**src/rtl/maze_draw_arbiter.sv**
```systemverilog
// maze_draw_arbiter: shares one VGA plot port between three pixel sources
// (0 = maze cell renderer, 1 = player sprite, 2 = win/lose screen).
// The port is granted to one source for a whole burst, which ends on a last
// pixel, when the owner drops req, or when the watchdog expires. Grants rotate
// round-robin. There is always one idle cycle between bursts.
// Ports:
//   clk, resetn           clock (rising edge), async active-low reset
//   req[2:0]              per-source request, held for the whole burst
//   pix_valid/pix_last    per-source pixel strobe and end-of-burst flag
//   pix_x/pix_y/pix_col   packed per-source fields, source i at [i*W +: W]
//   gnt[2:0]              registered one-hot grant
//   plot, vga_x, vga_y,
//   colour                registered VGA adapter write port
//   busy                  high while a burst is in progress
//   timeout               one-cycle pulse when the watchdog forces a release
module maze_draw_arbiter #(
  parameter int unsigned XW      = 8,
  parameter int unsigned YW      = 7,
  parameter int unsigned CW      = 3,
  parameter int unsigned TIMEOUT = 255
) (
  input  logic            clk,
  input  logic            resetn,
  input  logic [2:0]      req,
  input  logic [2:0]      pix_valid,
  input  logic [2:0]      pix_last,
  input  logic [3*XW-1:0] pix_x,
  input  logic [3*YW-1:0] pix_y,
  input  logic [3*CW-1:0] pix_col,
  output logic [2:0]      gnt,
  output logic            plot,
  output logic [XW-1:0]   vga_x,
  output logic [YW-1:0]   vga_y,
  output logic [CW-1:0]   colour,
  output logic            busy,
  output logic            timeout
);

  localparam int unsigned WDW = (TIMEOUT < 2) ? 1 : $clog2(TIMEOUT + 1);
  localparam logic [WDW-1:0] WD_LIMIT = WDW'(TIMEOUT - 1);

  typedef enum logic {IDLE, BURST} state_e;

  state_e          state_q, state_d;
  logic [1:0]      owner_q, owner_d;
  logic [1:0]      last_owner_q, last_owner_d;
  logic [WDW-1:0]  wd_q, wd_d;
  logic [2:0]      gnt_q, gnt_d;
  logic            plot_q, plot_d;
  logic [XW-1:0]   x_q, x_d;
  logic [YW-1:0]   y_q, y_d;
  logic [CW-1:0]   col_q, col_d;
  logic            busy_q, busy_d;
  logic            timeout_q, timeout_d;

  // Owner's view of the source buses; everything else is ignored.
  logic            k_req, k_valid, k_last;
  logic [XW-1:0]   k_x;
  logic [YW-1:0]   k_y;
  logic [CW-1:0]   k_col;

  // First requester after the previous owner, in circular order.
  function automatic logic [1:0] rr_pick(input logic [2:0] r, input logic [1:0] last);
    logic [1:0] pick;
    case (last)
      2'd0:    pick = r[1] ? 2'd1 : (r[2] ? 2'd2 : 2'd0);
      2'd1:    pick = r[2] ? 2'd2 : (r[0] ? 2'd0 : 2'd1);
      default: pick = r[0] ? 2'd0 : (r[1] ? 2'd1 : 2'd2);
    endcase
    return pick;
  endfunction

  // Select the current owner's inputs.
  always_comb begin
    k_req   = 1'b0;
    k_valid = 1'b0;
    k_last  = 1'b0;
    k_x     = '0;
    k_y     = '0;
    k_col   = '0;
    case (owner_q)
      2'd0: begin
        k_req = req[0]; k_valid = pix_valid[0]; k_last = pix_last[0];
        k_x = pix_x[0 +: XW]; k_y = pix_y[0 +: YW]; k_col = pix_col[0 +: CW];
      end
      2'd1: begin
        k_req = req[1]; k_valid = pix_valid[1]; k_last = pix_last[1];
        k_x = pix_x[XW +: XW]; k_y = pix_y[YW +: YW]; k_col = pix_col[CW +: CW];
      end
      2'd2: begin
        k_req = req[2]; k_valid = pix_valid[2]; k_last = pix_last[2];
        k_x = pix_x[2*XW +: XW]; k_y = pix_y[2*YW +: YW]; k_col = pix_col[2*CW +: CW];
      end
      default: ;
    endcase
  end

  // Next-state and registered-output logic.
  always_comb begin
    state_d      = state_q;
    owner_d      = owner_q;
    last_owner_d = last_owner_q;
    wd_d         = wd_q;
    gnt_d        = gnt_q;
    plot_d       = 1'b0;
    x_d          = x_q;
    y_d          = y_q;
    col_d        = col_q;
    busy_d       = busy_q;
    timeout_d    = 1'b0;

    case (state_q)
      IDLE: begin
        gnt_d  = '0;
        busy_d = 1'b0;
        if (req != 3'b000) begin
          owner_d = rr_pick(req, last_owner_q);
          gnt_d   = 3'b001 << owner_d;
          busy_d  = 1'b1;
          wd_d    = '0;
          state_d = BURST;
        end
      end
      BURST: begin
        plot_d = k_valid;
        if (k_valid) begin
          x_d   = k_x;
          y_d   = k_y;
          col_d = k_col;
          wd_d  = '0;
        end else if (wd_q != {WDW{1'b1}}) begin
          wd_d = wd_q + WDW'(1);
        end
        // Release priority: dropped request, last pixel, then watchdog.
        if (!k_req || (k_valid && k_last) || (!k_valid && wd_q == WD_LIMIT)) begin
          timeout_d    = k_req && !k_valid;
          gnt_d        = '0;
          busy_d       = 1'b0;
          last_owner_d = owner_q;
          state_d      = IDLE;
        end
      end
      default: state_d = IDLE;
    endcase
  end

  always_ff @(posedge clk or negedge resetn) begin
    if (!resetn) begin
      state_q      <= IDLE;
      owner_q      <= 2'd0;
      last_owner_q <= 2'd2;
      wd_q         <= '0;
      gnt_q        <= '0;
      plot_q       <= 1'b0;
      x_q          <= '0;
      y_q          <= '0;
      col_q        <= '0;
      busy_q       <= 1'b0;
      timeout_q    <= 1'b0;
    end else begin
      state_q      <= state_d;
      owner_q      <= owner_d;
      last_owner_q <= last_owner_d;
      wd_q         <= wd_d;
      gnt_q        <= gnt_d;
      plot_q       <= plot_d;
      x_q          <= x_d;
      y_q          <= y_d;
      col_q        <= col_d;
      busy_q       <= busy_d;
      timeout_q    <= timeout_d;
    end
  end

  assign gnt     = gnt_q;
  assign plot    = plot_q;
  assign vga_x   = x_q;
  assign vga_y   = y_q;
  assign colour  = col_q;
  assign busy    = busy_q;
  assign timeout = timeout_q;

endmodule

```
**config.mk**
```make
export PLATFORM = ihp-sg13g2
export DESIGN_NAME = maze_draw_arbiter
export DESIGN_NICKNAME = d
export VERILOG_FILES = /design/src/rtl/maze_draw_arbiter.sv
export SDC_FILE = /design/constraint.sdc
export NUM_CORES = 1
export LEC_CHECK = 0
export BUFFER_PORTS_ARGS = -buffer_cell sg13g2_buf_2
export CAP_MARGIN = 20
export CELL_PAD_IN_SITES_DETAIL_PLACEMENT = 1
export CELL_PAD_IN_SITES_GLOBAL_PLACEMENT = 2
export CORE_MARGIN = 18
export CORE_UTILIZATION = 31
export DETAILED_ROUTE_END_ITERATION = 16
export PLACE_DENSITY = 0.8
export SKIP_LAST_GASP = 1
export SLEW_MARGIN = 20
export SYNTH_ARGS = -nofsm -noshare
export SYNTH_HDL_FRONTEND = slang
export SYNTH_SLANG_ARGS = --single-unit
```
**constraint.sdc**
```tcl
create_clock -name clk -period 1.4 [get_ports clk]
set_input_delay 0.42 -clock clk [delete_from_list [all_inputs] [get_ports clk]]
set_output_delay 0.42 -clock clk [all_outputs]
set_load 0.005 [all_outputs]
```
==> metrics.cfg, run 1 <==
[clocking]
cts_buffer_depth=2
cts-resized-gates=0
insertion_delay_ns=0.23
cts_tree=done
clock_sinks=37
cts_root_buf=buf_4
htree_levels=3
postCtsHoldBufs=0
post-cts-setup-buffers=0
clk_pin_slew_ns=0.04
cts_buffers=9

[sta]
slew_headroom_pct=89.55
timing.hold.ws_ns=0.2841
fmax_mhz=795.2
tns_ns=0
worst_slew_pin_slew_ns=0.2620
period_minus_slack_ns=1.257
hold_viol=0
drv_fanout=0
skew_ns=0.006596
final-setup-viol-count=0
rsz0062_at_grt=false
fin_crit_sh_pct=89.82
slew_violations=0

[worst_setup_path]
required_ns=1.51
r2r_setup_slack_ns=0.14
critPathKind=reg2reg
reg2regPathDepth=6
r2r_end=last_owner_q[1]$_DFFE_PN1P_
critical_path.startpoint_type=flip-flop
reg2reg_from=owner_q[0]$_DFFE_PN0P_
cp-startpoint=owner_q[0]$_DFFE_PN0P_
worstPathMaxFanout=5
cp-end-kind=flip-flop
worstPathArrival_ns=1.37

[final_layout]
seqCellArea_sq_um=1813
nets=385
drive_above_1_share_pct=33.96
antenna_cells=0
area_growth_pct=29.98
multi_input_area_sq_um=1666
final_cell_count_no_fill=321
fill_cells=816

[power]
intPower_uw=3023
ir_drop_mv=6.006
pwr-share-seq_pct=50.1
leakage_uw=0.4112
total_power_uw=4244
p_clk_share_pct=11.4
powerDensity_nw_per_um2=899.2
comb_power_share_pct=38.5
p_switching_uw=1220
p_sw_share_pct=28.76

[global_route]
grt_first_pass_wirelength_microns=13690
grt-ovfl-total=0
antenna_found_initial=0
grt_pass1_vias=2078
track_usage_pct=5.861
grt_max_degree=9

[synth]
synth_top_area_share_pct=49.94
synth_area_leaders=dfrbpq_1 50%, mux2_1 14%, a22oi_1 6.9%
ys.flop_type=dfrbpq_1
synth.avg_cell_area_sq_um=17.80
yosysTopAreaCell=dfrbpq_1
ys_ff_latch=37
seq_area_frac_synth_pct=49.94
ys_warn_count=1
syn-instance-count=204
syn_area_sq_um=3631
synth.net_count=269
synth_cell_types=28

[status]
status=finished, final reports clean

[route]
dr.first_iter.drc_count=83
wl_metal3_microns=3970
viasPerCell=5.735
vias=1841
drc_errors=0
wire_per_inst_microns=27.97
dr.pass1.iters=4
wl_metal4_microns=81
ant_nets=0
wirelength_microns=8977
drt-metal2-wl_microns=4924

[flow_run]
maxCapViolations=0

[die]
initial_core_util_pct=31.90
ios=89
dieArea_sq_um=20800
core_area_sq_um=11380
die_height_microns=144.2
fp-row-count=28
die_width_microns=144.2
taps=0

[hold_path]
min_path_type=reg2reg
hold_start=vga_x[5]$_DFFE_PN0P_
whs_path_depth=2
min_to=vga_x[5]$_DFFE_PN0P_

[placed_design]
io_buffers=88
dp_hpwl_microns=7483
dp.cells=309
place.gp.congestion=0.5455

-- worst max path at each step --
stage | endpoint | slack, ns | cells past startpoint
after global placement | last_owner_q[1]$_DFFE_PN1P_ | 0.04 | 6
after detailed placement | last_owner_q[1]$_DFFE_PN1P_ | 0.003 | 6
after floorplan | last_owner_q[0]$_DFFE_PN0P_ | 0.12 | 5
after CTS | last_owner_q[1]$_DFFE_PN1P_ | 0.12 | 6
after global routing | gnt[2]$_DFFE_PN0P_ | 0.02 | 6
final | last_owner_q[1]$_DFFE_PN1P_ | 0.14 | 6
-- power by group through the flow --
| stage | combinational (uW) | sequential (uW) | clock, uW |
|---|---|---|---|
| after floorplan | 1020 | 2110 | 0 |
| after global placement | 1630 | 2140 | 0 |
| after detailed placement | 1660 | 2150 | 0 |
| after CTS | 1670 | 2130 | 497 |
| after global routing | 1830 | 2170 | 542 |
| final | 1630 | 2120 | 486 |
-- flip-flops by register name, indices dropped and copies added (netlist names) --
| register | flops |
|---|---|
| wd_q | 8 |
| vga_x | 8 |
| timeout | 1 |
| gnt | 3 |
| vga_y | 7 |
| colour | 3 |
| plot | 1 |
| last_owner_q | 2 |
| state_q | 1 |
| owner_q | 2 |
| busy | 1 |
-- area by class of cell --
| type | instances | area share [%] |
|---|---|---|
| Clock buffer | 9 | 2.768 |
| Clock inverter | 3 | 0.3460 |
| Inverter | 9 | 1.038 |
| Multi-Input combinational cell | 147 | 35.29 |
| Sequential cell | 37 | 38.41 |
| Timing Repair Buffer | 116 | 22.15 |
-- cells in the mapped netlist (4+ instances only) --
| cell type | count |
|---|---|
| nor2b_1 | 7 |
| mux2_1 | 28 |
| inv_1 | 9 |
| nand3_1 | 4 |
| a21o_1 | 6 |
| dfrbpq_1 | 37 |
| buf_2 | 4 |
| o21ai_1 | 27 |
| nor2_1 | 4 |
| a21oi_1 | 4 |
| buf_1 | 6 |
| nand2_1 | 22 |
| a22oi_1 | 23 |
-- per-layer routing --
layer   vias to the layer above  track usage, %  share of wire (%)
Metal1                     1002               -                  -
Metal2                      831           14.53                 55
Metal3                        8           9.522                 44
Metal4                        0               0               0.90
Metal5                        -               0                  0
-- logic make-up (layout without fill, tap and decap cells) --
| family | count (synthesis) | after routing | share of synthesized area [%] |
|---|---|---|---|
| compound gates | 61 | 61 | 17.12 |
| xor+xnor | 1 | 1 | 0.3999 |
| buf+inv | 20 | 137 | 4.199 |
| flops | 37 | 37 | 49.94 |
| mux | 29 | 29 | 14.55 |
| simple gates | 56 | 56 | 13.80 |
-- worst max-delay path: stages, from the launching register on --
cell	delay, ns
dfrbpq_1	0.24
buf_2	0.14
nor2b_1	0.07
mux2_2	0.15
mux2_1	0.19
o21ai_1	0.15
mux2_1	0.20
-- stage by stage --
stage | instance area, sq um | utilization (%) | setup slack (ns)
after CTS | 4719 | 41.47 | 0.1224
after detailed placement | 4572 | 40.18 | 0.002688
final | 4719 | 41.47 | 0.1425
after global placement | 4572 | 40.18 | 0.03912
after floorplan | 3631 | - | 0.1183
after global routing | 4719 | 41.47 | 0.02340
-- cell usage in the layout (no fill, tap or decap) --
master	netlist	final
nor3_2	1	1
nand4_1	3	3
and3_1	1	1
or3_1	3	3
buf_4	0	9
a21o_1	6	6
inv_1	9	12
a21oi_2	1	1
nor2_1	4	4
a21oi_1	4	4
dfrbpq_1	37	37
nand2_1	22	22
buf_8	1	2
nor3_1	1	1
mux2_2	1	1
nand2b_1	1	1
mux2_1	28	28
a22oi_1	23	23
nand3_1	4	4
nor4_1	2	2
xor2_1	1	1
nor2_2	1	1
or2_1	1	1
buf_2	4	94
o21ai_1	27	27
buf_1	6	20
nand3b_1	2	2
and2_1	3	3
nor2b_1	7	7
Note: power is estimated with default switching activity, not from simulation.
==> inputs of run 2 (changes only) <==
- RECOVER_POWER: unset -> 50
==> metrics.cfg, run 2 (synthesis results as in run 1) <==
[final_layout]
drive_above_1_share_pct=29.60
final_cell_mix=80 x buf_2, 37 x dfrbpq_1, 34 x buf_1
area_growth_pct=29.29
seqCellArea_sq_um=1813
nets=385
multi_input_area_sq_um=1666
final_util_pct=41.25
final_common_cell=buf_2
antenna_cells=0
fill_cells=817
design_area_sq_um=4694

[clocking]
cts_buffer_depth=2
cts_buffers=9
postCtsHoldBufs=0
post-cts-setup-buffers=0
clock_sinks=37
cts_root_buf=buf_4
htree_levels=3
clk_pin_slew_ns=0.04
cts_tree=done
cts-resized-gates=0
insertion_delay_ns=0.23

[worst_setup_path]
max_stage_delay_ns=0.24
cp-end-kind=flip-flop
critical_path.startpoint_type=flip-flop
worstPathArrival_ns=1.37
worstPathMaxFanout=5
required_ns=1.51
r2r_setup_slack_ns=0.14
reg2regPathDepth=6
r2r_end=last_owner_q[1]$_DFFE_PN1P_
path_cells=buf_2 -> nor2b_1 -> mux2_2 -> mux2_1 -> o21ai_1 -> mux2_1
crit_top_cell=mux2_1
critPathKind=reg2reg
worst_path_max_delay_cell=dfrbpq_1
reg2reg_from=owner_q[0]$_DFFE_PN0P_

[global_route]
grt_first_pass_wirelength_microns=13690
grt-ovfl-total=0
grt_max_degree=9
grt_pass1_vias=2078
antenna_found_initial=0
track_usage_pct=5.861

[sta]
slew_violations=0
rsz0062_at_grt=false
final-setup-viol-count=0
hold_viol=0
tns_ns=0
slew_headroom_pct=89.51
timing.hold.ws_ns=0.2838
drv_fanout=0
fmax_mhz=795.9
period_minus_slack_ns=1.256
fin_crit_sh_pct=89.74
skew_ns=0.006902
worst_slew_pin_slew_ns=0.2630

[route]
ant_nets=0
vias=1848
dr.pass1.iters=4
dr.first_iter.drc_count=90
viasPerCell=5.757
wirelength_microns=8952
drc_errors=0
wire_per_inst_microns=27.89

[power]
p_clk_share_pct=11.5
powerDensity_nw_per_um2=898.8
leakage_uw=0.4125
p_sw_share_pct=28.93
comb_power_share_pct=38.2
ir_drop_mv=6.182
pwr-share-seq_pct=50.3
total_power_uw=4219
p_switching_uw=1220
intPower_uw=2998

[die]
die_height_microns=144.2
fp-row-count=28
dieArea_sq_um=20800
ios=89
initial_core_util_pct=31.90
core_area_sq_um=11380
die_width_microns=144.2
taps=0

[flow_run]
maxCapViolations=0

[placed_design]
dp_hpwl_microns=7483
io_buffers=88
place.gp.congestion=0.5455
place_area_sq_um=4572

[status]
status=finished, final reports clean

[hold_path]
whs_path_depth=2
hold_start=vga_x[5]$_DFFE_PN0P_
min_to=vga_x[5]$_DFFE_PN0P_
min_path_type=reg2reg

## run 2: worst max-delay path, delay by kind of cell (launching register included)
kind | cells | cell delay (ns)
buffers and inverters | 1 | 0.14
AOI/OAI and AO/OA | 1 | 0.16
DFF | 1 | 0.24
muxes | 3 | 0.54
and+or+nand+nor | 1 | 0.07
## run 2: layer usage
layer / global-route usage (%) / wire [microns] / vias up
Metal5: 0 / 0 / -
Metal4: 0 / 75 / 0
Metal3: 9.522 / 3981 / 6
Metal2: 14.53 / 4895 / 840
Metal1: - / - / 1002
## run 2: worst max path at each step
stage	slack (ns)	from	end	depth (start not counted)
2_1_floorplan	0.12	pix_valid[0]	last_owner_q[0]$_DFFE_PN0P_	5
5_1_grt	0.02	owner_q[0]$_DFFE_PN0P_	gnt[2]$_DFFE_PN0P_	6
3_3_place_gp	0.04	pix_valid[1]	last_owner_q[1]$_DFFE_PN1P_	6
4_1_cts	0.12	owner_q[0]$_DFFE_PN0P_	last_owner_q[1]$_DFFE_PN1P_	6
3_5_place_dp	0.003	pix_valid[1]	last_owner_q[1]$_DFFE_PN1P_	6
6_report	0.14	owner_q[0]$_DFFE_PN0P_	last_owner_q[1]$_DFFE_PN1P_	6
## run 2: cell type report
class / count / share of cell area, %
Sequential cell: 37 / 38.62
Multi-Input combinational cell: 147 / 35.49
Timing Repair Buffer: 116 / 21.72
Clock buffer: 9 / 2.783
Inverter: 9 / 1.044
Clock inverter: 3 / 0.3479
## run 2: power by group through the flow
| stage | sequential [uW] | combinational, uW | clock (uW) |
|---|---|---|---|
| after detailed placement | 2150 | 1660 | 0 |
| final | 2120 | 1610 | 487 |
| after global routing | 2160 | 1810 | 542 |
| after global placement | 2140 | 1630 | 0 |
| after floorplan | 2110 | 1020 | 0 |
| after CTS | 2130 | 1670 | 497 |
## run 2: per-stage QoR
step	worst slack [ns]	instances
detailed placement	0.002688	309
global route	0.02340	321
CTS	0.1224	321
finish	0.1436	321
floorplan	0.1183	204
global placement	0.03912	309
==> inputs of run 3 (changes only) <==
- REMOVE_ABC_BUFFERS: unset -> 1
==> metrics.cfg, run 3 (synthesis results as in run 1) <==
[worst_setup_path]
worst_path_max_delay_cell=dfrbpq_2
worstPathMaxFanout=8
crit_family=buffers and inverters
required_ns=1.49
max_stage_delay_ns=0.25
r2r_setup_slack_ns=0.08
worstPathArrival_ns=1.41
cp.depth=9
path_cells=mux2_1 -> mux2_2 -> buf_1 -> nand2_1 -> buf_8 -> buf_2 -> buf_2 -> nand2_1 -> o21ai_1
critPathBufInv=4
critPathKind=reg2reg
reg2regPathDepth=9
critical_path.startpoint_type=flip-flop
cp-end-kind=flip-flop

[die]
fp-row-count=28
die_width_microns=144.2
initial_core_util_pct=31.90
taps=0
die_height_microns=144.2
ios=89
core_area_sq_um=11380
dieArea_sq_um=20800

[flow_run]
maxCapViolations=0

[sta]
finalWorstSetupSlack_ns=0.07561
hold_viol=0
fmax_mhz=755.1
timing.hold.ws_ns=0.2846
slew_violations=0
slew_headroom_pct=89.48
period_minus_slack_ns=1.324
rsz0062_at_grt=false
drv_fanout=0
final-setup-viol-count=0
fin_crit_sh_pct=94.60
skew_ns=0.004728
tns_ns=0
worst_slew_pin_slew_ns=0.2637

[clocking]
insertion_delay_ns=0.22
cts_buffers=9
cts_tree=done
cts_buffer_depth=2
clk_pin_slew_ns=0.04
cts_root_buf=buf_4
htree_levels=3
clock_sinks=37

[final_layout]
nets=385
final_common_cell=buf_2
final_cell_mix=83 x buf_2, 36 x dfrbpq_1, 31 x buf_1
area_growth_pct=29.49
fill_cells=827
drive_above_1_share_pct=30.84
final_cell_count_no_fill=321
final_util_pct=41.31
seqCellArea_sq_um=1814
multi_input_area_sq_um=1666
antenna_cells=0

[route]
dr.pass1.iters=4
wirelength_microns=9166
viasPerCell=5.810
vias=1865
drt-metal2-wl_microns=5091
dr.first_iter.drc_count=67
wl_metal3_microns=4058
ant_nets=0
wl_metal4_microns=16
drc_errors=0
wire_per_inst_microns=28.55

[global_route]
grt-ovfl-total=0
grt_first_pass_wirelength_microns=14040
track_usage_pct=6.018
grt_pass1_vias=2022
grt_max_degree=9
antenna_found_initial=0

[hold_path]
whs_path_depth=2
min_path_type=reg2reg

[power]
powerDensity_nw_per_um2=902.2
p_clk_share_pct=11.5
pwr-share-seq_pct=50.3
comb_power_share_pct=38.2
leakage_uw=0.4112
intPower_uw=3003
ir_drop_mv=6.143
p_switching_uw=1238
p_sw_share_pct=29.18

[placed_design]
dp_slack_ns=-0.1303
place.gp.congestion=0.5223
dp_hpwl_microns=7641
dp.cells=309
io_buffers=88

[status]
status=finished, final reports clean

==> run 3: changes by cell type in the layout (fill, tap and decap cells not counted) <==
cell / previous run / this run
dfrbpq_1: 37 / 36
buf_2: 80 / 83
buf_1: 34 / 31
dfrbpq_2: 0 / 1
==> run 3: metrics by stage <==
step | power, uW | instance area, sq um
after floorplan | 3051 | 3527
after global placement | 3760 | 4554
after detailed placement | 3798 | 4561
after CTS | 4287 | 4710
after global routing | 4513 | 4701
final | 4241 | 4701
==> run 3: metal layers <==
metal	vias up	track usage, %	share of wire [%]
Metal4	0	0	0.17
Metal3	8	9.803	44
Metal1	1009	-	-
Metal5	-	0	0
Metal2	848	14.88	56
==> run 3: worst reg2reg max path, stage by stage (launching register included) <==
cell and delay, ns:
dfrbpq_2 0.25, mux2_1 0.18, mux2_2 0.17, buf_1 0.11
nand2_1 0.07, buf_8 0.09, buf_2 0.08, buf_2 0.12
nand2_1 0.08, o21ai_1 0.04
==> run 3: final timing paths <==
path	startpoint	end
worst min register to register	vga_x[1]$_DFFE_PN0P_	vga_x[1]$_DFFE_PN0P_
worst max-delay path	owner_q[0]$_DFFE_PN0P_	colour[0]$_DFFE_PN0P_
worst min-delay path	vga_x[1]$_DFFE_PN0P_	vga_x[1]$_DFFE_PN0P_
min in group asynchronous	resetn	wd_q[2]$_DFFE_PN0P_
worst max register to register	owner_q[0]$_DFFE_PN0P_	colour[0]$_DFFE_PN0P_
max in group asynchronous	resetn	vga_x[1]$_DFFE_PN0P_
==> run 3: timing repair <==
action                                  CTS  global route
hold buffers                              0             0
hold endpoints to repair                  0             0
endpoints found under the setup margin    4             4
setup buffers                             0             0
gates resized for setup                   1             2
==> run 3: power groups by stage <==
| stage | clock (uW) | sequential (uW) | combinational, uW |
|---|---|---|---|
| floorplan | 0 | 2170 | 885 |
| global placement | 0 | 2150 | 1610 |
| detailed placement | 0 | 2150 | 1640 |
| CTS | 497 | 2140 | 1650 |
| global route | 549 | 2180 | 1790 |
| finish | 487 | 2140 | 1620 |
==> run 3: layout make-up <==
type                       instances  area share [%]
multi-input combinational        147           35.43
clock inverter                     3          0.3474
clock buffer                       9           2.779
inverter                           9           1.042
sequential                        37           38.60
timing repair buffer             116           21.81
